This run uses the ASAP7 PDK with modified .lib files. The gates' delay, capacitance and power values were changed, so the results differ from those of the original ASAP7. The other PDK files (.lef, .gds, wire RC) are unchanged.

--- config.mk ---
export PLATFORM = asap7
export DESIGN_NAME = edge_span_measure
export DESIGN_NICKNAME = d
export VERILOG_FILES = /design/src/rtl/edge_span_pkg.sv /design/src/rtl/seq_divider.sv /design/src/rtl/edge_span_measure.sv
export SDC_FILE = /design/constraint.sdc
export NUM_CORES = 1
export LEC_CHECK = 0
export ABC_AREA = 1
export BC_NLDM_LIB_FILES = /design/modified/asap7sc7p5t_AO_RVT_FF_nldm_211120.lib /design/modified/asap7sc7p5t_INVBUF_RVT_FF_nldm_220122.lib /design/modified/asap7sc7p5t_OA_RVT_FF_nldm_211120.lib /design/modified/asap7sc7p5t_SIMPLE_RVT_FF_nldm_211120.lib /design/modified/asap7sc7p5t_SEQ_RVT_FF_nldm_220123.lib
export BUFFER_PORTS_ARGS = -buffer_cell BUFx4_ASAP7_75t_R
export CAP_MARGIN = 20
export CORE_MARGIN = 1.2
export CORE_UTILIZATION = 64
export CORNER = BC
export CTS_CLUSTER_DIAMETER = 5
export CTS_CLUSTER_SIZE = 40
export DETAILED_ROUTE_END_ITERATION = 12
export PLACE_DENSITY_LB_ADDON = 0.15
export SYNTH_ARGS = -nofsm -noshare
export SYNTH_HDL_FRONTEND = slang
export SYNTH_SLANG_ARGS = --single-unit
--- constraint.sdc ---
# times in ps, capacitances in fF
create_clock -name clk -period 410 [get_ports clk]
set_input_delay 0 -clock clk [delete_from_list [all_inputs] [get_ports clk]]
set_output_delay 0 -clock clk [all_outputs]
set_load 0.5 [all_outputs]
--- src/rtl/edge_span_pkg.sv ---
// Shared types and defaults for the edge span measurement stage and its divider.
package edge_span_pkg;

  typedef enum logic [2:0] {
    IDLE  = 3'd0,
    SCAN  = 3'd1,
    CHECK = 3'd2,
    DIV   = 3'd3,
    OUT   = 3'd4
  } span_state_t;

  localparam int unsigned N_EDGES_DEF = 30;
  localparam int unsigned X_W_DEF     = 11;
  localparam int unsigned DIST_W_DEF  = 16;

  // Wide enough that a cast to any practical distance width stays all ones.
  localparam logic [63:0] DIST_NONE = {64{1'b1}};

endpackage

--- src/rtl/seq_divider.sv ---
// Fixed-latency restoring divider: one quotient bit per cycle, the first bit
// computed on the start cycle, done pulses once the last bit is registered.
module seq_divider #(
  parameter int unsigned DIST_W = 16
) (
  input  logic              clk,
  input  logic              reset_n,
  input  logic              start,
  input  logic [DIST_W-1:0] dividend,
  input  logic [DIST_W-1:0] divisor,
  output logic              done,
  output logic [DIST_W-1:0] quotient
);

  localparam int unsigned CNT_W = $clog2(DIST_W + 1);

  logic              busy_r;
  logic              done_r;
  logic [CNT_W-1:0]  cnt_r;
  logic [DIST_W:0]   rem_r;
  logic [DIST_W-1:0] dvd_r;
  logic [DIST_W-1:0] dvs_r;
  logic [DIST_W-1:0] quo_r;

  logic [DIST_W:0]   rem_in_s;
  logic              bit_in_s;
  logic [DIST_W-1:0] dvs_s;
  logic [DIST_W:0]   shifted_s;
  logic [DIST_W:0]   rem_next_s;
  logic              q_bit_s;

  // One restoring step, fed from the inputs on start and from the registers otherwise.
  always_comb begin
    rem_in_s   = '0;
    bit_in_s   = 1'b0;
    dvs_s      = '0;
    rem_next_s = '0;
    q_bit_s    = 1'b0;
    if (start) begin
      rem_in_s = '0;
      bit_in_s = dividend[DIST_W-1];
      dvs_s    = divisor;
    end else begin
      rem_in_s = rem_r;
      bit_in_s = dvd_r[DIST_W-1];
      dvs_s    = dvs_r;
    end
    shifted_s = {rem_in_s[DIST_W-1:0], bit_in_s};
    if (shifted_s >= {1'b0, dvs_s}) begin
      rem_next_s = shifted_s - {1'b0, dvs_s};
      q_bit_s    = 1'b1;
    end else begin
      rem_next_s = shifted_s;
      q_bit_s    = 1'b0;
    end
  end

  // Iteration state and quotient accumulation.
  always_ff @(posedge clk) begin
    if (!reset_n) begin
      busy_r <= 1'b0;
      done_r <= 1'b0;
      cnt_r  <= '0;
      rem_r  <= '0;
      dvd_r  <= '0;
      dvs_r  <= '0;
      quo_r  <= '0;
    end else begin
      done_r <= 1'b0;
      if (start) begin
        busy_r <= 1'b1;
        cnt_r  <= CNT_W'(DIST_W - 1);
        rem_r  <= rem_next_s;
        dvd_r  <= {dividend[DIST_W-2:0], 1'b0};
        dvs_r  <= divisor;
        quo_r  <= {{(DIST_W-1){1'b0}}, q_bit_s};
      end else if (busy_r) begin
        rem_r <= rem_next_s;
        dvd_r <= {dvd_r[DIST_W-2:0], 1'b0};
        quo_r <= {quo_r[DIST_W-2:0], q_bit_s};
        cnt_r <= cnt_r - CNT_W'(1);
        if (cnt_r == CNT_W'(1)) begin
          busy_r <= 1'b0;
          done_r <= 1'b1;
        end
      end
    end
  end

  assign done     = done_r;
  assign quotient = quo_r;

endmodule

--- src/rtl/edge_span_measure.sv ---
// Per-frame widest-gap finder over the edge list, with distance estimated as
// DIST_K / width and presented over a valid/ready handshake.
module edge_span_measure
  import edge_span_pkg::*;
#(
  parameter int unsigned     N_EDGES   = N_EDGES_DEF,
  parameter int unsigned     X_W       = X_W_DEF,
  parameter int unsigned     DIST_W    = DIST_W_DEF,
  parameter logic [DIST_W-1:0] DIST_K  = 16'd46080,
  parameter int unsigned     MIN_WIDTH = 4
) (
  input  logic                           clk,
  input  logic                           reset_n,
  input  logic                           frame_done,
  input  logic [N_EDGES-1:0][X_W-1:0]    measured_list,
  input  logic                           result_ready,
  output logic                           result_valid,
  output logic [5:0]                     edge_count,
  output logic [X_W-1:0]                 obj_width,
  output logic [X_W-1:0]                 obj_centre,
  output logic [DIST_W-1:0]              distance,
  output logic                           no_object,
  output logic                           overrun
);

  localparam int unsigned IDX_W    = $clog2(N_EDGES);
  localparam logic [IDX_W-1:0] LAST_IDX = IDX_W'(N_EDGES - 1);

  span_state_t                 state_r;
  logic [N_EDGES-1:0][X_W-1:0] snap_r;
  logic [IDX_W-1:0]            idx_r;
  logic                        stop_r;
  logic [5:0]                  count_r;
  logic [X_W-1:0]              prev_r;
  logic [X_W-1:0]              best_gap_r;
  logic [X_W-1:0]              best_left_r;
  logic [X_W-1:0]              best_right_r;
  logic [X_W-1:0]              width_hold_r;
  logic [X_W-1:0]              centre_hold_r;
  logic                        pend_r;

  logic                        valid_r;
  logic [5:0]                  edge_count_r;
  logic [X_W-1:0]              obj_width_r;
  logic [X_W-1:0]              obj_centre_r;
  logic [DIST_W-1:0]           distance_r;
  logic                        no_object_r;
  logic                        overrun_r;

  logic [X_W-1:0]              cur_s;
  logic [X_W-1:0]              gap_s;
  logic [X_W:0]                sum_s;
  logic                        no_obj_s;
  logic                        div_start_s;
  logic                        div_done_s;
  logic [DIST_W-1:0]           quotient_s;
  logic                        drop_s;
  logic                        out_entry_s;
  logic [X_W-1:0]              res_width_s;
  logic [X_W-1:0]              res_centre_s;
  logic [DIST_W-1:0]           res_dist_s;
  logic                        res_no_obj_s;

  seq_divider #(
    .DIST_W (DIST_W)
  ) u_div (
    .clk      (clk),
    .reset_n  (reset_n),
    .start    (div_start_s),
    .dividend (DIST_K),
    .divisor  (DIST_W'(width_div_s())),
    .done     (div_done_s),
    .quotient (quotient_s)
  );

  function automatic logic [X_W-1:0] width_div_s();
    return best_gap_r;
  endfunction

  // Scan datapath, object decision and the result fields presented on OUT entry.
  always_comb begin
    cur_s        = snap_r[0];
    gap_s        = cur_s - prev_r;
    sum_s        = {1'b0, best_left_r} + {1'b0, best_right_r};
    no_obj_s     = (count_r < 6'd2) || (best_gap_r < X_W'(MIN_WIDTH));
    drop_s       = frame_done && (state_r != IDLE);
    div_start_s  = 1'b0;
    out_entry_s  = 1'b0;
    res_width_s  = '0;
    res_centre_s = '0;
    res_dist_s   = DIST_W'(DIST_NONE);
    res_no_obj_s = 1'b1;
    case (state_r)
      CHECK: begin
        if (no_obj_s) begin
          out_entry_s = 1'b1;
        end else begin
          div_start_s = 1'b1;
        end
      end
      DIV: begin
        if (div_done_s) begin
          out_entry_s  = 1'b1;
          res_width_s  = width_hold_r;
          res_centre_s = centre_hold_r;
          res_dist_s   = quotient_s;
          res_no_obj_s = 1'b0;
        end else begin
          out_entry_s = 1'b0;
        end
      end
      default: begin
        out_entry_s = 1'b0;
      end
    endcase
  end

  // Frame FSM with registered result fields.
  always_ff @(posedge clk) begin
    if (!reset_n) begin
      state_r       <= IDLE;
      snap_r        <= '0;
      idx_r         <= '0;
      stop_r        <= 1'b0;
      count_r       <= '0;
      prev_r        <= '0;
      best_gap_r    <= '0;
      best_left_r   <= '0;
      best_right_r  <= '0;
      width_hold_r  <= '0;
      centre_hold_r <= '0;
      pend_r        <= 1'b0;
      valid_r       <= 1'b0;
      edge_count_r  <= '0;
      obj_width_r   <= '0;
      obj_centre_r  <= '0;
      distance_r    <= '0;
      no_object_r   <= 1'b0;
      overrun_r     <= 1'b0;
    end else begin
      case (state_r)
        IDLE: begin
          if (frame_done) begin
            snap_r       <= measured_list;
            idx_r        <= '0;
            stop_r       <= 1'b0;
            count_r      <= '0;
            prev_r       <= '0;
            best_gap_r   <= '0;
            best_left_r  <= '0;
            best_right_r <= '0;
            state_r      <= SCAN;
          end
        end
        SCAN: begin
          // The first zero entry terminates the list; later entries are ignored.
          if (!stop_r) begin
            if (cur_s == '0) begin
              stop_r <= 1'b1;
            end else begin
              count_r <= count_r + 6'd1;
              if ((idx_r != '0) && (gap_s > best_gap_r)) begin
                best_gap_r   <= gap_s;
                best_left_r  <= prev_r;
                best_right_r <= cur_s;
              end
            end
          end
          prev_r <= cur_s;
          snap_r <= {X_W'(0), snap_r[N_EDGES-1:1]};
          idx_r  <= idx_r + IDX_W'(1);
          if (idx_r == LAST_IDX) begin
            state_r <= CHECK;
          end
        end
        CHECK: begin
          width_hold_r  <= best_gap_r;
          centre_hold_r <= sum_s[X_W:1];
          if (!no_obj_s) begin
            state_r <= DIV;
          end
        end
        DIV: begin
        end
        OUT: begin
          if (result_ready) begin
            valid_r   <= 1'b0;
            overrun_r <= 1'b0;
            state_r   <= IDLE;
          end
        end
        default: begin
          state_r <= IDLE;
        end
      endcase

      if (out_entry_s) begin
        state_r      <= OUT;
        valid_r      <= 1'b1;
        edge_count_r <= count_r;
        obj_width_r  <= res_width_s;
        obj_centre_r <= res_centre_s;
        distance_r   <= res_dist_s;
        no_object_r  <= res_no_obj_s;
        overrun_r    <= pend_r | drop_s;
        pend_r       <= 1'b0;
      end else if (drop_s) begin
        pend_r <= 1'b1;
      end
    end
  end

  assign result_valid = valid_r;
  assign edge_count   = edge_count_r;
  assign obj_width    = obj_width_r;
  assign obj_centre   = obj_centre_r;
  assign distance     = distance_r;
  assign no_object    = no_object_r;
  assign overrun      = overrun_r;

endmodule

--- asap7_excerpts/config.mk ---
# Excerpt of asap7/config.mk
# The design's config.mk overrides what is set with ?=.
export DONT_USE_CELLS          = *x1p*_ASAP7* *xp*_ASAP7*
export DONT_USE_CELLS          += SDF* ICG*
export MIN_ROUTING_LAYER       ?= M2
export MIN_CLK_ROUTING_LAYER   ?= M4
export MAX_ROUTING_LAYER       ?= M7
--- asap7_excerpts/tech.lef ---
# Excerpt of asap7/lef/asap7_tech_1x_201209.lef
LAYER M1
  TYPE ROUTING ;
  DIRECTION VERTICAL ;
  PITCH 0.036 ;
  WIDTH 0.018 ;
END M1
LAYER M2
  TYPE ROUTING ;
  DIRECTION HORIZONTAL ;
  WIDTH 0.018 ;
  PITCH 0.045 0.036 ;
END M2
LAYER M3
  TYPE ROUTING ;
  DIRECTION VERTICAL ;
  PITCH 0.036 ;
  WIDTH 0.018 ;
END M3
LAYER M4
  TYPE ROUTING ;
  DIRECTION HORIZONTAL ;
  PITCH 0.048 ;
  WIDTH 0.024 ;
END M4
LAYER M5
  TYPE ROUTING ;
  DIRECTION VERTICAL ;
  PITCH 0.048 ;
  WIDTH 0.024 ;
END M5
LAYER M6
  TYPE ROUTING ;
  DIRECTION HORIZONTAL ;
  PITCH 0.064 ;
  WIDTH 0.032 ;
END M6
LAYER M7
  TYPE ROUTING ;
  DIRECTION VERTICAL ;
  PITCH 0.064 ;
  WIDTH 0.032 ;
  TYPE ROUTING ;
  DIRECTION VERTICAL ;
END M7
# Excerpt of asap7/lef/asap7sc7p5t_28_R_1x_220121a.lef
SITE asap7sc7p5t
  CLASS CORE ;
  SIZE 0.054 BY 0.270 ;
END asap7sc7p5t
--- asap7_excerpts/setRC.tcl ---
# Excerpt of asap7/setRC.tcl
# Resistance in kohm and capacitance in fF, per um of wire. Final timing uses extracted values instead.
set_layer_rc -layer M2 -resistance 4.62311E-02 -capacitance 1.84542E-01
set_layer_rc -layer M3 -resistance 3.63251E-02 -capacitance 1.53955E-01
set_layer_rc -layer M4 -resistance 2.03083E-02 -capacitance 1.89434E-01
set_layer_rc -layer M5 -resistance 1.93005E-02 -capacitance 1.71593E-01
set_layer_rc -layer M6 -resistance 1.18619E-02 -capacitance 1.76146E-01
set_layer_rc -layer M7 -resistance 1.25311E-02 -capacitance 1.47030E-01
set_wire_rc -signal -resistance 3.23151E-02 -capacitance 1.73323E-01
set_wire_rc -clock -resistance 5.13971E-02 -capacitance 1.44549E-01
--- asap7_excerpts/modified/cells.lib ---
/* Modified .lib (not the original ASAP7 values) */
/* Excerpt of the modified library that the flow read. It holds, for a selection of cell families,
   the type with the most instances after synthesis (run 1). Some cells of the worst setup path
   after synthesis (run 1) are included. Delay tables are given for some arcs of that path, cut to
   the rows and columns near its slews and loads. Where several tables fit an arc's edges, the
   slowest sets its delay; tables that set no delay on this path are left out. Further tables are
   examples, with their first few index points only. Units and nominal conditions, the same in each
   file, are given once. Other cells, attributes and tables are omitted. */
/* /design/modified/asap7sc7p5t_AO_RVT_FF_nldm_211120.lib (modified) */
library (asap7sc7p5t_AO_RVT_FF_nldm_211120) {
  delay_model : table_lookup;
  capacitive_load_unit (1,ff);
  leakage_power_unit : "1pW";
  time_unit : "1ps";
  voltage_unit : "1V";
  input_threshold_pct_fall : 50;
  input_threshold_pct_rise : 50;
  nom_voltage : 0.77;
  output_threshold_pct_fall : 50;
  output_threshold_pct_rise : 50;
  slew_lower_threshold_pct_fall : 10;
  slew_lower_threshold_pct_rise : 10;
  slew_upper_threshold_pct_fall : 90;
  slew_upper_threshold_pct_rise : 90;
  lu_table_template (delay_template_7x7_x1) {
    variable_1 : input_net_transition;
    variable_2 : total_output_net_capacitance;
  }
  cell (AO21x1_ASAP7_75t_R) {
    area : 0.08748;
    leakage_power () {
      value : 149.267;
    }
    pin (Y) {
      direction : output;
      function : "(A1 * A2) + (B)";
      max_capacitance : 46.08;
    }
    pin (A1) {
      direction : input;
      capacitance : 0.688209;
    }
    pin (A2) {
      direction : input;
      capacitance : 0.703932;
    }
    pin (B) {
      direction : input;
      capacitance : 0.704254;
    }
  }
  cell (AOI22x1_ASAP7_75t_R) {
    area : 0.1458;
    pin (Y) {
      direction : output;
      function : "(!A1 * !B1) + (!A1 * !B2) + (!A2 * !B1) + (!A2 * !B2)";
      max_capacitance : 46.08;
      timing () {
        related_pin : "A1";
        timing_sense : negative_unate;
        timing_type : combinational;
        when : "(A2 * !B1 * B2)";
        cell_fall (delay_template_7x7_x1) {
          index_1 ("5, 10, 20");
          index_2 ("0.72, 1.44, 2.88");
          values ( \
            "3.2614, 4.09514, 5.72384", \
            "3.69643, 4.60837, 6.24791", \
            "4.3273, 5.35577, 7.20317" \
          );
        }
      }
    }
    pin (A1) {
      direction : input;
      capacitance : 1.33079;
    }
    pin (A2) {
      direction : input;
      capacitance : 1.48181;
    }
    pin (B1) {
      direction : input;
      capacitance : 1.22454;
    }
    pin (B2) {
      direction : input;
      capacitance : 1.3859;
    }
  }
}
/* /design/modified/asap7sc7p5t_INVBUF_RVT_FF_nldm_220122.lib (modified) */
library (asap7sc7p5t_INVBUF_RVT_FF_nldm_211120) {
  lu_table_template (delay_template_7x7_x1) {
    variable_1 : input_net_transition;
    variable_2 : total_output_net_capacitance;
  }
  cell (BUFx2_ASAP7_75t_R) {
    area : 0.0729;
    leakage_power () {
      value : 192.223;
    }
    pin (Y) {
      direction : output;
      function : "A";
      max_capacitance : 92.16;
      timing () {
        related_pin : "A";
        timing_sense : positive_unate;
        timing_type : combinational;
        cell_rise (delay_template_7x7_x1) {
          index_1 ("5, 10");
          index_2 ("1.44, 2.88, 5.76");
          values ( \
            "6.92982, 8.17873, 10.3933", \
            "7.7625, 9.00823, 11.2242" \
          );
        }
      }
    }
    pin (A) {
      direction : input;
      capacitance : 0.565501;
    }
  }
  cell (INVx1_ASAP7_75t_R) {
    area : 0.04374;
    leakage_power () {
      value : 72.7341;
    }
    pin (Y) {
      direction : output;
      function : "!A";
      max_capacitance : 46.08;
      timing () {
        related_pin : "A";
        timing_sense : negative_unate;
        timing_type : combinational;
        cell_fall (delay_template_7x7_x1) {
          index_1 ("5, 10, 20, 40");
          index_2 ("1.44, 2.88, 5.76");
          values ( \
            "5.99606, 9.14559, 15.4152", \
            "7.46051, 10.6875, 16.8961", \
            "9.55059, 13.4974, 19.9742", \
            "12.2357, 17.5726, 25.6149" \
          );
        }
      }
    }
    pin (A) {
      direction : input;
      capacitance : 0.670042;
    }
  }
}
/* /design/modified/asap7sc7p5t_OA_RVT_FF_nldm_211120.lib (modified) */
library (asap7sc7p5t_OA_RVT_FF_nldm_211120) {
  lu_table_template (delay_template_7x7_x1) {
    variable_1 : input_net_transition;
    variable_2 : total_output_net_capacitance;
  }
  power_lut_template (power_template_7x7_x1) {
    variable_1 : input_transition_time;
    variable_2 : total_output_net_capacitance;
  }
  cell (OA211x2_ASAP7_75t_R) {
    area : 0.11664;
    leakage_power () {
      value : 143.93;
    }
    pin (Y) {
      direction : output;
      function : "(A1 * B * C) + (A2 * B * C)";
      max_capacitance : 92.16;
      internal_power () {
        related_pin : "C";
        when : "(!A1 * A2 * B)";
        rise_power (power_template_7x7_x1) {
          index_1 ("5, 10, 20");
          index_2 ("1.44, 2.88, 5.76");
          values ( \
            "0.253965, 0.260604, 0.270822", \
            "0.251609, 0.258024, 0.268331", \
            "0.248686, 0.254105, 0.257266" \
          );
        }
      }
    }
    pin (A1) {
      direction : input;
      capacitance : 0.541166;
    }
    pin (A2) {
      direction : input;
      capacitance : 0.570419;
    }
    pin (B) {
      direction : input;
      capacitance : 0.437017;
    }
    pin (C) {
      direction : input;
      capacitance : 0.447261;
    }
  }
  cell (OA22x2_ASAP7_75t_R) {
    area : 0.1458;
    pin (Y) {
      direction : output;
      function : "(A1 * B1) + (A1 * B2) + (A2 * B1) + (A2 * B2)";
      max_capacitance : 92.16;
      timing () {
        related_pin : "A2";
        timing_sense : positive_unate;
        timing_type : combinational;
        when : "(!A1 * B1 * !B2)";
        cell_rise (delay_template_7x7_x1) {
          index_1 ("20, 40");
          index_2 ("1.44, 2.88");
          values ( \
            "12.0218, 13.5193", \
            "14.4569, 15.9873" \
          );
        }
      }
    }
    pin (A1) {
      direction : input;
      capacitance : 0.610814;
    }
    pin (A2) {
      direction : input;
      capacitance : 0.649591;
    }
    pin (B1) {
      direction : input;
      capacitance : 0.563203;
    }
    pin (B2) {
      direction : input;
      capacitance : 0.618206;
    }
  }
}
/* /design/modified/asap7sc7p5t_SIMPLE_RVT_FF_nldm_211120.lib (modified) */
library (asap7sc7p5t_SIMPLE_RVT_FF_nldm_250407) {
  lu_table_template (delay_template_7x7) {
    variable_1 : input_net_transition;
    variable_2 : total_output_net_capacitance;
  }
  power_lut_template (power_template_7x7) {
    variable_1 : input_transition_time;
    variable_2 : total_output_net_capacitance;
  }
  cell (AND3x1_ASAP7_75t_R) {
    area : 0.08748;
    cell_leakage_power : 96.7234;
    leakage_power () {
      value : 96.7234;
    }
    pin (Y) {
      direction : output;
      function : "(A * B * C)";
      max_capacitance : 46.08;
      timing () {
        related_pin : "A";
        timing_sense : positive_unate;
        timing_type : combinational;
        cell_rise (delay_template_7x7) {
          index_1 ("5, 10, 20");
          index_2 ("0.72, 1.44, 2.88");
          values ( \
            "13.4689, 15.6579, 19.3959", \
            "14.5427, 16.7195, 20.4516", \
            "16.6711, 18.8594, 22.6033" \
          );
        }
      }
    }
    pin (A) {
      direction : input;
      capacitance : 0.888518;
    }
    pin (B) {
      direction : input;
      capacitance : 0.832928;
    }
    pin (C) {
      direction : input;
      capacitance : 0.877767;
    }
  }
  cell (FAx1_ASAP7_75t_R) {
    area : 0.20412;
    cell_leakage_power : 184.696;
    leakage_power () {
      value : 184.696;
    }
    pin (CON) {
      direction : output;
      function : "(!A * !B) + (!A * !CI) + (!B * !CI)";
      max_capacitance : 46.08;
      timing () {
        related_pin : "CI";
        timing_sense : negative_unate;
        timing_type : combinational;
        when : "(!A * B)";
        cell_rise (delay_template_7x7) {
          index_1 ("5, 10, 20");
          index_2 ("0.72, 1.44, 2.88, 5.76");
          values ( \
            "9.02812, 11.6292, 16.7019, 26.7085", \
            "9.98313, 12.601, 17.7102, 27.7487", \
            "12.0479, 14.654, 19.7685, 29.8436" \
          );
        }
      }
    }
    pin (SN) {
      direction : output;
      function : "(A * B * !CI) + (A * !B * CI) + (!A * B * CI) + (!A * !B * !CI)";
      max_capacitance : 46.08;
    }
    pin (A) {
      direction : input;
      capacitance : 2.69713;
    }
    pin (B) {
      direction : input;
      capacitance : 2.95941;
    }
    pin (CI) {
      direction : input;
      capacitance : 2.1797;
    }
  }
  cell (NAND2x1_ASAP7_75t_R) {
    area : 0.08748;
    cell_leakage_power : 130.711;
    leakage_power () {
      value : 130.711;
    }
    pin (Y) {
      direction : output;
      function : "(!A) + (!B)";
      max_capacitance : 46.08;
      timing () {
        related_pin : "A";
        timing_sense : negative_unate;
        timing_type : combinational;
        cell_rise (delay_template_7x7) {
          index_1 ("5, 10");
          index_2 ("0.72, 1.44, 2.88");
          values ( \
            "4.26522, 5.36646, 7.50712", \
            "5.16669, 6.27451, 8.42974" \
          );
        }
      }
      internal_power () {
        related_pin : "B";
        rise_power (power_template_7x7) {
          index_1 ("5, 10");
          index_2 ("0.72, 1.44, 2.88");
          values ( \
            "0.204604, 0.223698, 0.241169", \
            "0.186611, 0.203177, 0.222446" \
          );
        }
      }
    }
    pin (A) {
      direction : input;
      capacitance : 0.971082;
    }
    pin (B) {
      direction : input;
      capacitance : 0.972495;
    }
  }
  cell (NOR2x1_ASAP7_75t_R) {
    area : 0.08748;
    cell_leakage_power : 105.049;
    leakage_power () {
      value : 105.049;
    }
    pin (Y) {
      direction : output;
      function : "(!A * !B)";
      max_capacitance : 46.08;
      timing () {
        related_pin : "A";
        timing_sense : negative_unate;
        timing_type : combinational;
        cell_rise (delay_template_7x7) {
          index_1 ("5, 10, 20");
          index_2 ("0.72, 1.44, 2.88");
          values ( \
            "4.8051, 6.14292, 8.75952", \
            "5.6682, 7.04872, 9.67841", \
            "6.78015, 8.42611, 11.3481" \
          );
        }
      }
    }
    pin (A) {
      direction : input;
      capacitance : 1.03497;
    }
    pin (B) {
      direction : input;
      capacitance : 1.04898;
    }
  }
  cell (OR2x2_ASAP7_75t_R) {
    area : 0.08748;
    cell_leakage_power : 184.762;
    leakage_power () {
      value : 184.762;
    }
    pin (Y) {
      direction : output;
      function : "(A) + (B)";
      max_capacitance : 92.16;
      timing () {
        related_pin : "A";
        timing_sense : positive_unate;
        timing_type : combinational;
        cell_rise (delay_template_7x7) {
          index_1 ("5, 10");
          index_2 ("1.44, 2.88, 5.76");
          values ( \
            "7.7132, 8.98506, 11.2272", \
            "8.55598, 9.82454, 12.0708" \
          );
        }
      }
    }
    pin (A) {
      direction : input;
      capacitance : 0.574119;
    }
    pin (B) {
      direction : input;
      capacitance : 0.572042;
    }
  }
  cell (XOR2x2_ASAP7_75t_R) {
    area : 0.16038;
    cell_leakage_power : 233.426;
    leakage_power () {
      value : 233.426;
    }
    pin (Y) {
      direction : output;
      function : "(A * !B) + (!A * B)";
      max_capacitance : 92.16;
      timing () {
        related_pin : "B";
        timing_sense : non_unate;
        timing_type : combinational;
        cell_rise (delay_template_7x7) {
          index_1 ("5, 10, 20");
          index_2 ("1.44, 2.88");
          values ( \
            "17.3421, 19.2534", \
            "18.5362, 20.453", \
            "20.6972, 22.6123" \
          );
        }
      }
    }
    pin (A) {
      direction : input;
      capacitance : 1.0257;
    }
    pin (B) {
      direction : input;
      capacitance : 1.11419;
    }
  }
}
/* /design/modified/asap7sc7p5t_SEQ_RVT_FF_nldm_220123.lib (modified) */
library (asap7sc7p5t_SEQ_RVT_FF_nldm_220123) {
  lu_table_template (delay_template_7x7) {
    variable_1 : input_net_transition;
    variable_2 : total_output_net_capacitance;
  }
  power_lut_template (passive_power_template_7x1) {
    variable_1 : input_transition_time;
  }
  cell (DFFHQNx1_ASAP7_75t_R) {
    area : 0.2916;
    leakage_power () {
      value : 195.907;
    }
    pin (QN) {
      direction : output;
      function : "IQN";
      max_capacitance : 46.08;
      timing () {
        related_pin : "CLK";
        timing_sense : non_unate;
        timing_type : rising_edge;
        cell_rise (delay_template_7x7) {
          index_1 ("5, 10");
          index_2 ("0.72, 1.44, 2.88");
          values ( \
            "23.966, 26.3312, 30.1984", \
            "25.0827, 27.4197, 31.2913" \
          );
        }
      }
    }
    pin (CLK) {
      direction : input;
      capacitance : 0.652512;
      internal_power () {
        when : "(!D * !QN)";
        fall_power (passive_power_template_7x1) {
          index_1 ("5, 10");
          values ( \
            "0.627747, 0.62268" \
          );
        }
      }
    }
    pin (D) {
      direction : input;
      capacitance : 0.776687;
    }
    ff (IQN,IQNN) {
      clocked_on : "CLK";
      next_state : "!D";
    }
  }
}
# results with the modified .lib
Use of the excerpt's cells after synthesis (run 1).
Instances and area: NAND2x1 (number 525, area of all instances 45.927 um2); DFFHQNx1 (number 519, area of all instances 151.340 um2); NOR2x1 (number 418, area of all instances 36.567 um2); AO21x1 (number 383, area of all instances 33.505 um2); OA211x2 (number 317, area of all instances 36.975 um2); INVx1 (number 259, area of all instances 11.329 um2); BUFx2 (number 238, area of all instances 17.350 um2); AND3x1 (number 64, area of all instances 5.599 um2); XOR2x2 (number 21, area of all instances 3.368 um2); OR2x2 (number 9, area of all instances 0.787 um2); FAx1 (number 8, area of all instances 1.633 um2); AOI22x1 (number 6, area of all instances 0.875 um2); OA22x2 (number 1, area of all instances 0.146 um2); types not in the excerpt (29) (number 591, area of all instances 73.556 um2); total (number 3359, area of all instances 418.956 um2).

Cell delays on the worst setup path before layout (run 1). No wires, ideal clock.

Path type: register to register. Launch clock arrival: 0.0 ps.

Arc by arc: DFFHQNx1 (timing arc CLK to QN, transitions rise to rise, input slew 0.0 ps, fanout 1, load capacitance 0.67 fF, cell delay 22.7 ps); INVx1 (timing arc A to Y, transitions rise to fall, input slew 8.7 ps, fanout 2, load capacitance 4.16 fF, cell delay 13.1 ps); FAx1 (timing arc B to CON, transitions fall to rise, input slew 20.7 ps, fanout 1, load capacitance 0.67 fF, cell delay 12.8 ps); INVx1 (timing arc A to Y, transitions rise to fall, input slew 17.2 ps, fanout 1, load capacitance 2.18 fF, cell delay 10.9 ps); FAx1 (timing arc CI to CON, transitions fall to rise, input slew 13.7 ps, fanout 1, load capacitance 0.67 fF, cell delay 10.6 ps); INVx1 (timing arc A to Y, transitions rise to fall, input slew 17.2 ps, fanout 1, load capacitance 2.18 fF, cell delay 10.9 ps); FAx1 (timing arc CI to CON, transitions fall to rise, input slew 13.7 ps, fanout 1, load capacitance 0.67 fF, cell delay 10.6 ps); INVx1 (timing arc A to Y, transitions rise to fall, input slew 17.2 ps, fanout 1, load capacitance 2.18 fF, cell delay 10.9 ps); FAx1 (timing arc CI to CON, transitions fall to rise, input slew 13.7 ps, fanout 3, load capacitance 3.53 fF, cell delay 20.7 ps); OA22x2 (timing arc A2 to Y, transitions rise to rise, input slew 37.2 ps, fanout 1, load capacitance 1.33 fF, cell delay 14.0 ps); AOI22x1 (timing arc A1 to Y, transitions rise to fall, input slew 5.3 ps, fanout 1, load capacitance 2.18 fF, cell delay 5.0 ps); FAx1 (timing arc CI to CON, transitions fall to rise, input slew 10.9 ps, fanout 2, load capacitance 1.37 fF, cell delay 12.5 ps); INVx1 (timing arc A to Y, transitions rise to fall, input slew 21.7 ps, fanout 1, load capacitance 2.18 fF, cell delay 11.9 ps); FAx1 (timing arc CI to CON, transitions fall to rise, input slew 14.7 ps, fanout 1, load capacitance 0.67 fF, cell delay 10.8 ps); INVx1 (timing arc A to Y, transitions rise to fall, input slew 18.3 ps, fanout 2, load capacitance 1.74 fF, cell delay 10.0 ps); XOR2x2 (timing arc B to Y, transitions fall to rise, input slew 12.2 ps, fanout 1, load capacitance 0.61 fF, cell delay 17.9 ps); OA21x2 (timing arc A1 to Y, transitions rise to rise, input slew 4.8 ps, fanout 1, load capacitance 0.78 fF, cell delay 8.6 ps).

Data arrival time: 213.7 ps. Data required time: 399.5 ps. Slack: 185.8 ps.

# results with the modified .lib
==> summary.md, run 1 <==
| Metric | Value |
|---|---|
| Status | finished with violations |
| Violated checks | hold timing, slew limit |
| Reg power frac | 0.305 |
| Gr usage total | 0.174 |
| Switching Fraction | 0.439 |
| Peak VDD IR | 12.8 mV |
| Worst path required time | 440 ps |
| Die ar. | 783 um2 |
| Clock power share | 0.215 |
| TritonCTS Buffers | 68 |
| Post-layout min period | 360 ps |
| Placement Rows | 94 |
| Comb pwr share | 0.480 |
| Final period util | 0.877 |
| Post-route ant nets | 0 |
| Cell count after synthesis | 3359 |
| Layout Nets | 5173 |
| Cell-internal power | 6340 uW |
| Syn. warnings | 1 |
| PD cells | 19700 nW/um2 |
| Final Setup Violations | 0 |
| Share of cells above drive strength 1 | 0.469 |
| Vias | 40.6k |
| Rel. slew slack | -0.207 |
| Worst setup path class | register to register |
| Commonest cells after routing, fill and taps aside | BUFx2 (1244), NAND2x1 (525), DFFHQNx1 (519) |
| Crit. End Element | register |
| Hpwl dp | 6730 um |
| Htree depth | 3 |
| CTS resizes | 0 |
| Psw | 4960 uW |
| Clock network latency to the later pin of the worst-skew pair | 42 ps |
| RSZ-0062 raised after global routing | false |
| CTS tree | done |
| Initial Util | 0.646 |
| Most common cell after layout, fill and taps aside | BUFx2 |
| Max_cap viols | 0 |
| Post-CTS Setup Inserts | 0 |
| Synth area leaders | DFFHQNx1 (36%), NAND2x1 (11%), OA211x2 (8.8%) |
| Grt M2 use | 0.357 |
| Port bufs | 380 |
| Clk root buf | BUFx8 |
| GR Util M4 | 0.0576 |
| Worst Skew | 6.28 ps |
| I/O pin cnt | 381 |
| Worst EP arrival | 389 ps |
| DIE WIDTH | 28.0 um |
| Sequential-to-total area share from yosys stat | 0.361 |
| Final worst slack | 50.2 ps |
| Worst-path clk slew | 8 ps |
| Grt total ovfl | 0 |
| Number of global-route vias before repair | 33.7k |
| Setup TNS | 0 ps |
| Vias per std cell | 7.94 |
| Total wire length | 14600 um |
| Flops & latches, synth | 519 |
| Largest net degree at the start of global routing | 187 |
| Yosys top cell area share | 0.361 |
| WHS | -1.33 ps |
| Hold Vio Cnt, Final | 4 |
| Synth Net Count | 3701 |
| Iter 0 DRT Violations | 1282 |
| CTS max path bufs | 3 |
| DRC Markers | 0 |
| M3 usage | 0.368 |
| Synthesis-to-finish area growth | 36.7% |
| Pre-CTS setup slack | 113 ps |
| Leak | 0.644 uW |
| DIE HEIGHT | 28.0 um |
| GPL Wtd Cong | 0.594 |
| First-pass iteration count of the detailed router | 6 |
| Crit Path Max Fanout | 153 |
| Pins Over Slew Limit | 162 |
| # diodes | 0 |
| Post-synthesis cell area | 419 um2 |
| Util after Layout | 0.883 |
| CTS Sinks | 519 |
| Wire per inst | 2.86 um |
| Global-route wire length before repair | 17900 um |
| Busiest grt layer | M3 |
| Fmax | 2780 MHz |
| Crit start category | register |
| Core ar. | 648 um2 |
| Yosys cell types | 42 |
| Synth area leader | DFFHQNx1 |
| Min-Delay Path Class | input pin to register |
| CTS Hold Bufs | 776 |
| Worst Tran Pin Value | 386 ps |
| Post-Syn Area per Cell | 0.125 um2 |
area by class of cell:
type,count,area [um2]
Timing Repair Buffer,1658,134
Sequential cell,519,151
Clock buffer,87,25.6
Inverter,265,11.8
Fill cell,1832,75.6
Clock inverter,33,6.88
Tap cell,236,6.88
Multi-Input combinational cell,2319,236
cell usage after synthesis, drive strengths merged:
master,n
NAND2,532
DFFHQN,519
NOR2,427
AO21,383
OA211,317
INV,265
BUF,256
AOI21,139
NAND3,104
OAI21,101
OA21,98
AND3,64
AO32,33
AND2,28
XOR2,22
AOI221,9
OR2,9
FA,8
XNOR2,8
OR4,7
AOI211,6
AOI22,6
NOR3,4
MAJ,3
OR3,3
AO221,2
OAI22,2
AND5,1
AO22,1
OA22,1
OR5,1
power by group through the flow:
stage / combinational [uW] / sequential (uW) / clock, uW
finish: 5420 / 3450 / 2430
detailed placement: 4160 / 3360 / 0
global route: 5450 / 3450 / 2470
global placement: 4070 / 3350 / 0
floorplan: 3760 / 3300 / 0
CTS: 4650 / 3350 / 2380
sequential cells by signal, summed over array words and instances, names as in the netlist, 11 cells and up:
signal and cells:
snap_r 319, distance 16, u_div.dvs_r 16, u_div.quotient 16, u_div.rem_r 16, best_gap_r 11
best_left_r 11, best_right_r 11, centre_hold_r 11, cur_s 11, obj_centre 11, obj_width 11
prev_r 11, width_hold_r 11
per-stage QoR:
step / cell area, um2 / total power, uW / std cells
floorplan: 419 / 7050 / 3359
global placement: 449 / 7430 / 3749
detailed placement: 450 / 7510 / 3753
CTS: 539 / 10400 / 4649
global route: 573 / 11400 / 5117
finish: 573 / 11300 / 5117
critical path, stage by stage (launching register included):
cell	delay (ps)
DFFHQNx1	31
INVx1	15
NOR2x1	26
NAND2x1	12
AND3x1	47
INVx4	32
BUFx6f	14
NAND2x1	26
OA211x2	14
BUFx2	7
per-layer routing:
metal | wire length (um) | part of all wire | vias up
M7 | 30 | 0.0021 | -
M6 | 8 | 0.00055 | 10
M5 | 1010 | 0.069 | 14
M4 | 2210 | 0.15 | 898
M3 | 7430 | 0.51 | 4677
M2 | 3930 | 0.27 | 20800
M1 | - | - | 14200
final timing paths:
check / from / to / slack, ps / cells past startpoint
setup / recovery: state_r[1] / snap_r[252] / 50 / 9
hold / removal: measured_list[299] / snap_r[299] / -1 / 6
setup reg to reg: state_r[1] / snap_r[252] / 50 / 9
hold reg to reg: distance[15] / distance[15] / 26 / 1
cell families (layout without fill, tap and decap cells):
group	count (synthesis)	in the layout	synth area share
flip-flops	519	519	0.361
XOR/XNOR	30	30	0.0115
adder cells (fa/ha/maj)	11	11	0.00484
AO/OA/AOI/OAI	1098	1098	0.279
buffers and inverters	521	2043	0.0749
AND/OR/NAND/NOR	1180	1180	0.268
(Power assumes the default switching activity.)
==> inputs of run 2 (changes only) <==
Settings changed: BUFFER_PORTS_ARGS -buffer_cell BUFx4_ASAP7_75t_R to -buffer_cell BUFx2_ASAP7_75t_R, RECOVER_POWER set to 25.
# results with the modified .lib
==> run 2 against run 1 <==
The flow finishes with violations (hold timing, capacitance limit, slew limit). Maximum frequency decreased by 1.5%. Sequential power about the same. Routed wire length decreased by 2.6%. Largest power group unchanged. Worst setup slack got worse by 5.4 ps. Sequential cell count unchanged. Combinational power decreased by 1%. Core utilization decreased by 0.90 points. Sequential share of layout area increased by 0.27 points. Clock-buffer cell count decreased by 8. Via count increased by 0.17%.
==> summary.md, run 2 (synthesis gave the netlist of run 1 again) <==
| Metric | Value |
|---|---|
| Status | finished with violations (unchanged) |
| Violated checks | hold timing, capacitance limit, slew limit (was hold timing, slew limit) |
| Crit Path Max Fanout | 57 (was 153) |
| Clk root buf | BUFx8 (unchanged) |
| Vias per std cell | 7.82 (was 7.94) |
| Post-route ant nets | 0 (unchanged) |
| Placement Rows | 94 (unchanged) |
| Most common cell after layout, fill and taps aside | BUFx2 (unchanged) |
| Iter 0 DRT Violations | 1270 (was 1282) |
| # diodes | 0 (unchanged) |
| Peak VDD IR | 10.3 mV (was 12.8 mV) |
| Hold Vio Cnt, Final | 1 (was 4) |
| R2R Setup Slk | 45 ps (was 50 ps) |
| Worst reg2reg endpoint | snap_r[175] (was snap_r[252]) |
| Wire per inst | 2.74 um (was 2.86 um) |
| Core ar. | 648 um2 (unchanged) |
| I/O pin cnt | 381 (unchanged) |
| Levels on crit path | 12 (was 9) |
| TritonCTS Buffers | 71 (was 68) |
| Crit. End Element | register (unchanged) |
| Hold depth | 5 (was 6) |
| Grt total ovfl | 0 (unchanged) |
| Fill cell instance count of the final layout | 1878 (was 1832) |
| Most flops, register | snap_r (unchanged) |
| Global-route wire length before repair | 17500 um (was 17900 um) |
| Max_cap viols | 2 (was 0) |
| Crit start category | register (unchanged) |
| R2R depth | 12 (was 9) |
| Crit-path cells | INVx1, NOR2x1, BUFx3, INVx1, NOR2x1, INVx1, BUFx6f, NOR2x1, AO21x1, BUFx2, OA211x2, BUFx2 (was INVx1, NOR2x1, NAND2x1, AND3x1, INVx4, BUFx6f, NAND2x1, OA211x2, BUFx2) |
| Post-layout min period | 365 ps (was 360 ps) |
| Commonest cells after routing, fill and taps aside | BUFx2 (1703), NAND2x1 (526), DFFHQNx1 (519) (was BUFx2 (1244), NAND2x1 (525), DFFHQNx1 (519)) |
| DIE HEIGHT | 28.0 um (unchanged) |
| Final period util | 0.891 (was 0.877) |
| Max reg flops | 319 (unchanged) |
| Leak | 0.621 uW (was 0.644 uW) |
| Reg-to-reg startpoint | state_r[2] (was state_r[1]) |
| Gr usage total | 0.169 (was 0.174) |
| Largest net degree at the start of global routing | 143 (was 187) |
| DIE WIDTH | 28.0 um (unchanged) |
| Fmax | 2740 MHz (was 2780 MHz) |
| M3 WL | 7260 um (was 7430 um) |
| Slowest CP cell | INVx1 (was AND3x1) |
| Share of cells above drive strength 1 | 0.475 (was 0.469) |
| Number of buffers and inverters on the critical path | 7 (was 4) |
| Clock network latency to the later pin of the worst-skew pair | 41 ps (was 42 ps) |
| Worst EP arrival | 399 ps (was 389 ps) |
| Worst Skew | 5.54 ps (was 6.28 ps) |
| Hold EP | distance[3] (was snap_r[299]) |
| Synthesis-to-finish area growth | 35.3% (was 36.7%) |
| Htree depth | 3 (unchanged) |
| CTS Sinks | 519 (unchanged) |
| Worst setup path class | register to register (unchanged) |
| CTS tree | done (unchanged) |
| Hpwl dp | 6720 um (was 6730 um) |
| Layout Nets | 5255 (was 5173) |
| Max Used Layer | M7 (unchanged) |
| Worst-path clk slew | 11 ps (was 8 ps) |
| Port bufs | 380 (unchanged) |
| Detailed-routed wire length on M4 | 2100 um (was 2210 um) |
| RSZ-0062 raised after global routing | false (unchanged) |
| Register Area | 151 um2 (unchanged) |
| First-pass iteration count of the detailed router | 4 (was 6) |
| WL M2 | 3980 um (was 3930 um) |
| CTS max path bufs | 3 (unchanged) |
| Multi-input gate area in the final layout | 236 um2 (about the same) |
| Initial Util | 0.646 (unchanged) |
| GPL Wtd Cong | 0.607 (was 0.594) |
| CTS resizes | 0 (unchanged) |
| Total wire length | 14200 um (was 14600 um) |
| Final Setup Violations | 0 (unchanged) |
| Vias | 40.7k (was 40.6k) |
| Die ar. | 783 um2 (unchanged) |
| Min-Delay Path Class | input pin to register (unchanged) |
| Rel. slew slack | -0.0198 (was -0.207) |
| Pins Over Slew Limit | 20 (was 162) |
| Worst Tran Pin Value | 326 ps (was 386 ps) |
| Hold_sp | reset_n (was measured_list[299]) |
| Largest delay share family, worst path | buffers and inverters (was simple AND/OR/NAND/NOR gates) |
| Number of global-route vias before repair | 33.3k (was 33.7k) |
| DRC Markers | 0 (unchanged) |
| Worst path required time | 444 ps (was 440 ps) |
| WHS | -1.10 ps (was -1.33 ps) |
| CP peak stage delay | 111 ps (was 47 ps) |
| PD cells | 19800 nW/um2 (was 19700 nW/um2) |
| Setup TNS | 0 ps (unchanged) |
==> run 2: power by group <==
group	internal (uW)	switching [uW]	total, uW	leakage (uW)
logic	2240	3110	5360	0.450
clock network	1190	1230	2420	0.0618
registers	2770	671	3440	0.109
==> run 2: per-layer routing <==
layer,vias to the layer above,track usage
M1,14400,-
M2,21000,0.356
M3,4498,0.355
M4,793,0.0502
M5,18,0.0642
M6,4,0
M7,-,0
==> run 2: final cells by class <==
class                      instances  area share
clock buffer                      79      0.0416
tap                              236      0.0121
timing repair buffer            1737       0.226
clock inverter                    48      0.0157
inverter                         265      0.0208
sequential                       519       0.267
multi-input combinational       2319       0.416
==> run 2: worst min-delay path: stages <==
cell    delay, ps
BUFx2           6
BUFx2           6
BUFx3          11
OA21x2         13
OA21x2          6
==> run 2: through the flow <==
stage / instances / area (um2) / util / power (uW) / worst slack [ps]
2_1_floorplan: 3359 / 419 / - / 7050 / 186
3_3_place_gp: 3755 / 438 / 0.676 / 7350 / 127
3_5_place_dp: 3757 / 438 / 0.676 / 7420 / 123
4_1_cts: 4664 / 528 / 0.814 / 10300 / 122
5_1_grt: 5203 / 567 / 0.875 / 11300 / 52.9
6_report: 5203 / 567 / 0.875 / 11200 / 44.9
==> run 2: repair_timing <==
item / 4_1_cts / 5_1_grt
endpoints found under the hold margin: 360 / 160
hold buffers: 780 / 538
setup buffers: 0 / 0
endpoints found under the setup margin: 0 / 0
==> run 2: worst max-delay path by stage <==
| stage | start | endpoint | slack, ps |
|---|---|---|---|
| 2_1_floorplan | best_right_r[1] | centre_hold_r[8] | 186 |
| 3_3_place_gp | state_r[1] | obj_centre[0] | 127 |
| 3_5_place_dp | state_r[1] | state_r[1] | 123 |
| 4_1_cts | state_r[1] | obj_centre[9] | 122 |
| 5_1_grt | state_r[1] | u_div.rem_r[7] | 53 |
| 6_report | state_r[2] | snap_r[175] | 45 |
==> inputs of run 3 (changes only) <==
--- a/config.mk
+++ b/config.mk
@@ -21,2 +21,4 @@
 export SYNTH_HDL_FRONTEND = slang
+export SYNTH_HIERARCHICAL = 1
+export SYNTH_MINIMUM_KEEP_SIZE = 0
 export SYNTH_SLANG_ARGS = --single-unit
==> constraint.sdc (replaced) <==
# times in ps, capacitances in fF
create_clock -name clk -period 410 [get_ports clk]
set_input_delay 82 -clock clk [delete_from_list [all_inputs] [get_ports clk]]
set_output_delay 82 -clock clk [all_outputs]
set_load 0.5 [all_outputs]
# results with the modified .lib
==> run 3 against run 2 <==
The run now ends clean. Global-route usage decreased by 3.4 points. Largest power group unchanged. Area after synthesis increased by 1.5%. Worst setup slack got worse by 1.3 ps. Critical path depth increased by 7. Sequential power about the same.
==> summary.md, run 3 <==
| Metric | Value |
|---|---|
| Worst Tran Pin Value | 270 ps (was 326 ps) |
| Adder-cell area share of the yosys netlist | 0.00206 (was 0.00484) |
| Gr usage total | 0.136 (was 0.169) |
| Vias per std cell | 7.58 (was 7.82) |
| Simple-gate share of the synthesized area | 0.279 (was 0.268) |
| Worst EP arrival | 398 ps (was 399 ps) |
| Final Setup Violations | 0 (unchanged) |
| Post-Syn Area per Cell | 0.123 um2 (was 0.125 um2) |
| Fill cell instance count of the final layout | 3300 (was 1878) |
| R2R Setup Slk | 44 ps (was 45 ps) |
| Grt total ovfl | 0 (unchanged) |
| Hold Vio Cnt, Final | 0 (was 1) |
| Number of global-route vias before repair | 28.6k (was 33.3k) |
| Status | finished, final reports clean (was finished with violations) |
| Worst reg2reg endpoint | u_div/rem_r[14] (was snap_r[175]) |
| Largest family of logic cells by synthesized area | simple AND/OR/NAND/NOR gates (was compound AO/OA/AOI/OAI gates) |
| Die ar. | 794 um2 (was 783 um2) |
| Rel. slew slack | 0.157 (was -0.0198) |
| Peak VDD IR | 10.7 mV (was 10.3 mV) |
| Final period util | 0.894 (was 0.891) |
| Synthesis-to-finish area growth | 13.6% (was 35.3%) |
| Global-route wire length before repair | 14300 um (was 17500 um) |
| Most flops, register | snap_r (unchanged) |
| Sequential-to-total area share from yosys stat | 0.363 (was 0.361) |
| Layout Nets | 4053 (was 5255) |
| Core ar. | 652 um2 (was 648 um2) |
| Worst-path clk slew | 8 ps (was 11 ps) |
| Max_cap viols | 0 (was 2) |
| Initial Util | 0.652 (was 0.646) |
| Iter 0 DRT Violations | 918 (was 1270) |
| Clk root buf | BUFx8 (unchanged) |
| Hold depth | 1 (was 5) |
| Crit start category | register (unchanged) |
| Yosys top cell area share | 0.363 (was 0.361) |
| Min-Delay Path Class | register to register (was input pin to register) |
| Post-Layout Cell Count | 4009 (was 5203) |
| Setup TNS | 0 ps (unchanged) |
| RSZ-0062 raised after global routing | false (unchanged) |
| Wire per inst | 2.29 um (was 2.74 um) |
| Commonest cells after routing, fill and taps aside | NAND2x1 (582), DFFHQNx1 (529), NOR2x1 (431) (was BUFx2 (1703), NAND2x1 (526), DFFHQNx1 (519)) |
| I/O pin cnt | 381 (unchanged) |
| Synth area leaders | DFFHQNx1 (36%), NAND2x1 (12%), NOR2x1 (8.8%) (was DFFHQNx1 (36%), NAND2x1 (11%), OA211x2 (8.8%)) |
| Flops & latches, synth | 529 (was 519) |
| Synth area leader | DFFHQNx1 (unchanged) |
| Util after Layout | 0.740 (was 0.875) |
| Worst path required time | 441 ps (was 444 ps) |
| Share of cells above drive strength 1 | 0.320 (was 0.475) |
| Leak | 0.520 uW (was 0.621 uW) |
| Synthesized-area fraction occupied by xor and xnor cells | 0.0103 (was 0.0115) |
| TritonCTS Buffers | 73 (was 71) |
| Post-CTS Setup Inserts | 0 (unchanged) |
| Placement Rows | 94 (unchanged) |
| Worst Skew | 5.43 ps (was 5.54 ps) |
| Placed Instances | 3877 (was 3757) |
| Leading cell types by count after synthesis | NAND2x1 (582), DFFHQNx1 (529), NOR2x1 (430) (was NAND2x1 (525), DFFHQNx1 (519), NOR2x1 (418)) |
| Critical path capture point | u_div/rem_r[14] (was snap_r[175]) |
| Post-synthesis cell area | 425 um2 (was 419 um2) |
| Port bufs | 380 (unchanged) |
| # diodes | 0 (unchanged) |
| Reg-to-reg startpoint | state_r[1] (was state_r[2]) |
| DIE HEIGHT | 28.2 um (was 28.0 um) |
| DIE WIDTH | 28.2 um (was 28.0 um) |
| Complex-gate fraction of the synthesized area | 0.272 (was 0.279) |
| Largest net degree at the start of global routing | 128 (was 143) |
| Syn. warnings | 33 (was 1) |
| PD cells | 22300 nW/um2 (was 19800 nW/um2) |
| WHS | 26.9 ps (was -1.10 ps) |
| CTS Hold Bufs | 0 (was 780) |
| Most frequent cell after synthesis | NAND2x1 (unchanged) |
| Htree depth | 3 (unchanged) |
| Fmax | 2730 MHz (was 2740 MHz) |
| Launch point of the worst path | state_r[1] (was state_r[2]) |
| First-pass iteration count of the detailed router | 4 (unchanged) |
| CTS resizes | 0 (unchanged) |
| CTS max path bufs | 3 (unchanged) |
| Crit. End Element | register (unchanged) |
| Pins Over Slew Limit | 0 (was 20) |
| Placed Area | 447 um2 (was 438 um2) |
| GPL Wtd Cong | 0.613 (was 0.607) |
| DRC Markers | 0 (unchanged) |
| Synth Flop Type | DFFHQNx1 (unchanged) |
| R2R depth | 19 (was 12) |
| Crit Path Max Fanout | 74 (was 57) |
| Hpwl dp | 6660 um (was 6720 um) |
| Ys async rst share | 0 (unchanged) |
| Final instance area | 483 um2 (was 567 um2) |
| Max reg flops | 319 (unchanged) |
| Vias | 30.4k (was 40.7k) |
| Most common cell after layout, fill and taps aside | NAND2x1 (was BUFx2) |
| CTS tree | done (unchanged) |
| Clock network latency to the later pin of the worst-skew pair | 41 ps (about the same) |
| Post-layout min period | 366 ps (was 365 ps) |
| Cell count after synthesis | 3446 (was 3359) |
| Yosys cell types | 45 (was 42) |
| CTS Sinks | 529 (was 519) |
| Post-route ant nets | 0 (unchanged) |
| Total wire length | 9190 um (was 14200 um) |
| Worst setup path class | register to register (unchanged) |
## run 3: cell types whose count changed after synthesis, moves of 10 or more
cell	change
AND2x2	+23
AND3x1	-13
AO22x1	+12
AOI21x1	-30
DFFHQNx1	+10
INVx1	-18
INVx2	+14
NAND2x1	+57
NAND2x2	+32
NAND3x1	-55
NOR2x1	+12
OA21x2	+58
OAI21x1	-15
OR2x2	+17
## run 3: routing by layer
metal	wire length [um]	GRT usage	vias to the layer above	part of all wire
M5	490	0.0472	4	0.053
M1	-	-	12000	-
M7	0	0	-	0
M2	3260	0.302	16200	0.36
M4	1030	0.0434	349	0.11
M6	0	0	0	0
M3	4410	0.272	1769	0.48
## run 3: through the flow
step	power, uW	setup WS [ps]
detailed placement	8140	86.4
CTS	10700	84.2
global route	11100	44.9
floorplan	7760	191
global placement	8060	90.8
finish	10800	43.6
## run 3: worst min-delay path by stage
| stage | slack, ps | to | startpoint |
|---|---|---|---|
| floorplan | 26 | u_div/quotient[0] | u_div/quotient[0] |
| global placement | 27 | u_div/quotient[0] | u_div/quotient[0] |
| detailed placement | 26 | u_div/quotient[0] | u_div/quotient[0] |
| CTS | 27 | u_div/quotient[0] | u_div/quotient[0] |
| global route | 27 | u_div/quotient[0] | u_div/quotient[0] |
| finish | 27 | u_div/quotient[0] | u_div/quotient[0] |
## run 3: logic make-up after synthesis
family	after synthesis
xor gates and xnor gates	27
buffers and inverters	513
DFF	529
AOI/OAI and AO/OA	1102
and+or+nand+nor	1268
other	2
adders and majority gates	5
## run 3: power by group
group          switching, uW  internal [uW]  leakage (uW)
registers                593           2880         0.111
logic                   2850           1910         0.340
clock network           1220           1330        0.0689
total                   4670           6120         0.520
## run 3: layout make-up
cell class                      instances  area [um2]  share of cell area
Timing Repair Buffer                  425        32.7              0.0677
Tap cell                              236        6.88              0.0142
Clock buffer                           87        26.4              0.0547
Tie cell                               22       0.962             0.00199
Clock inverter                         45        10.4              0.0215
Sequential cell                       529         154               0.319
Multi-Input combinational cell       2402         239               0.496
Inverter                              263        12.0              0.0248
## run 3: worst max-delay path, cell delays in order, from the launching register on
cell      delay [ps]
DFFHQNx1          23
BUFx2             24
NOR2x1            41
INVx1             19
NOR2x1            10
BUFx6f            14
INVx2             57
NAND2x1           17
INVx1             14
NAND2x1            5
NAND2x1            8
NAND2x1            8
NOR2x1             8
NAND2x1            4
OAI21x1            7
NOR2x2            11
NAND2x2           17
NOR2x2            13
NAND2x1            7
AOI21x1            4
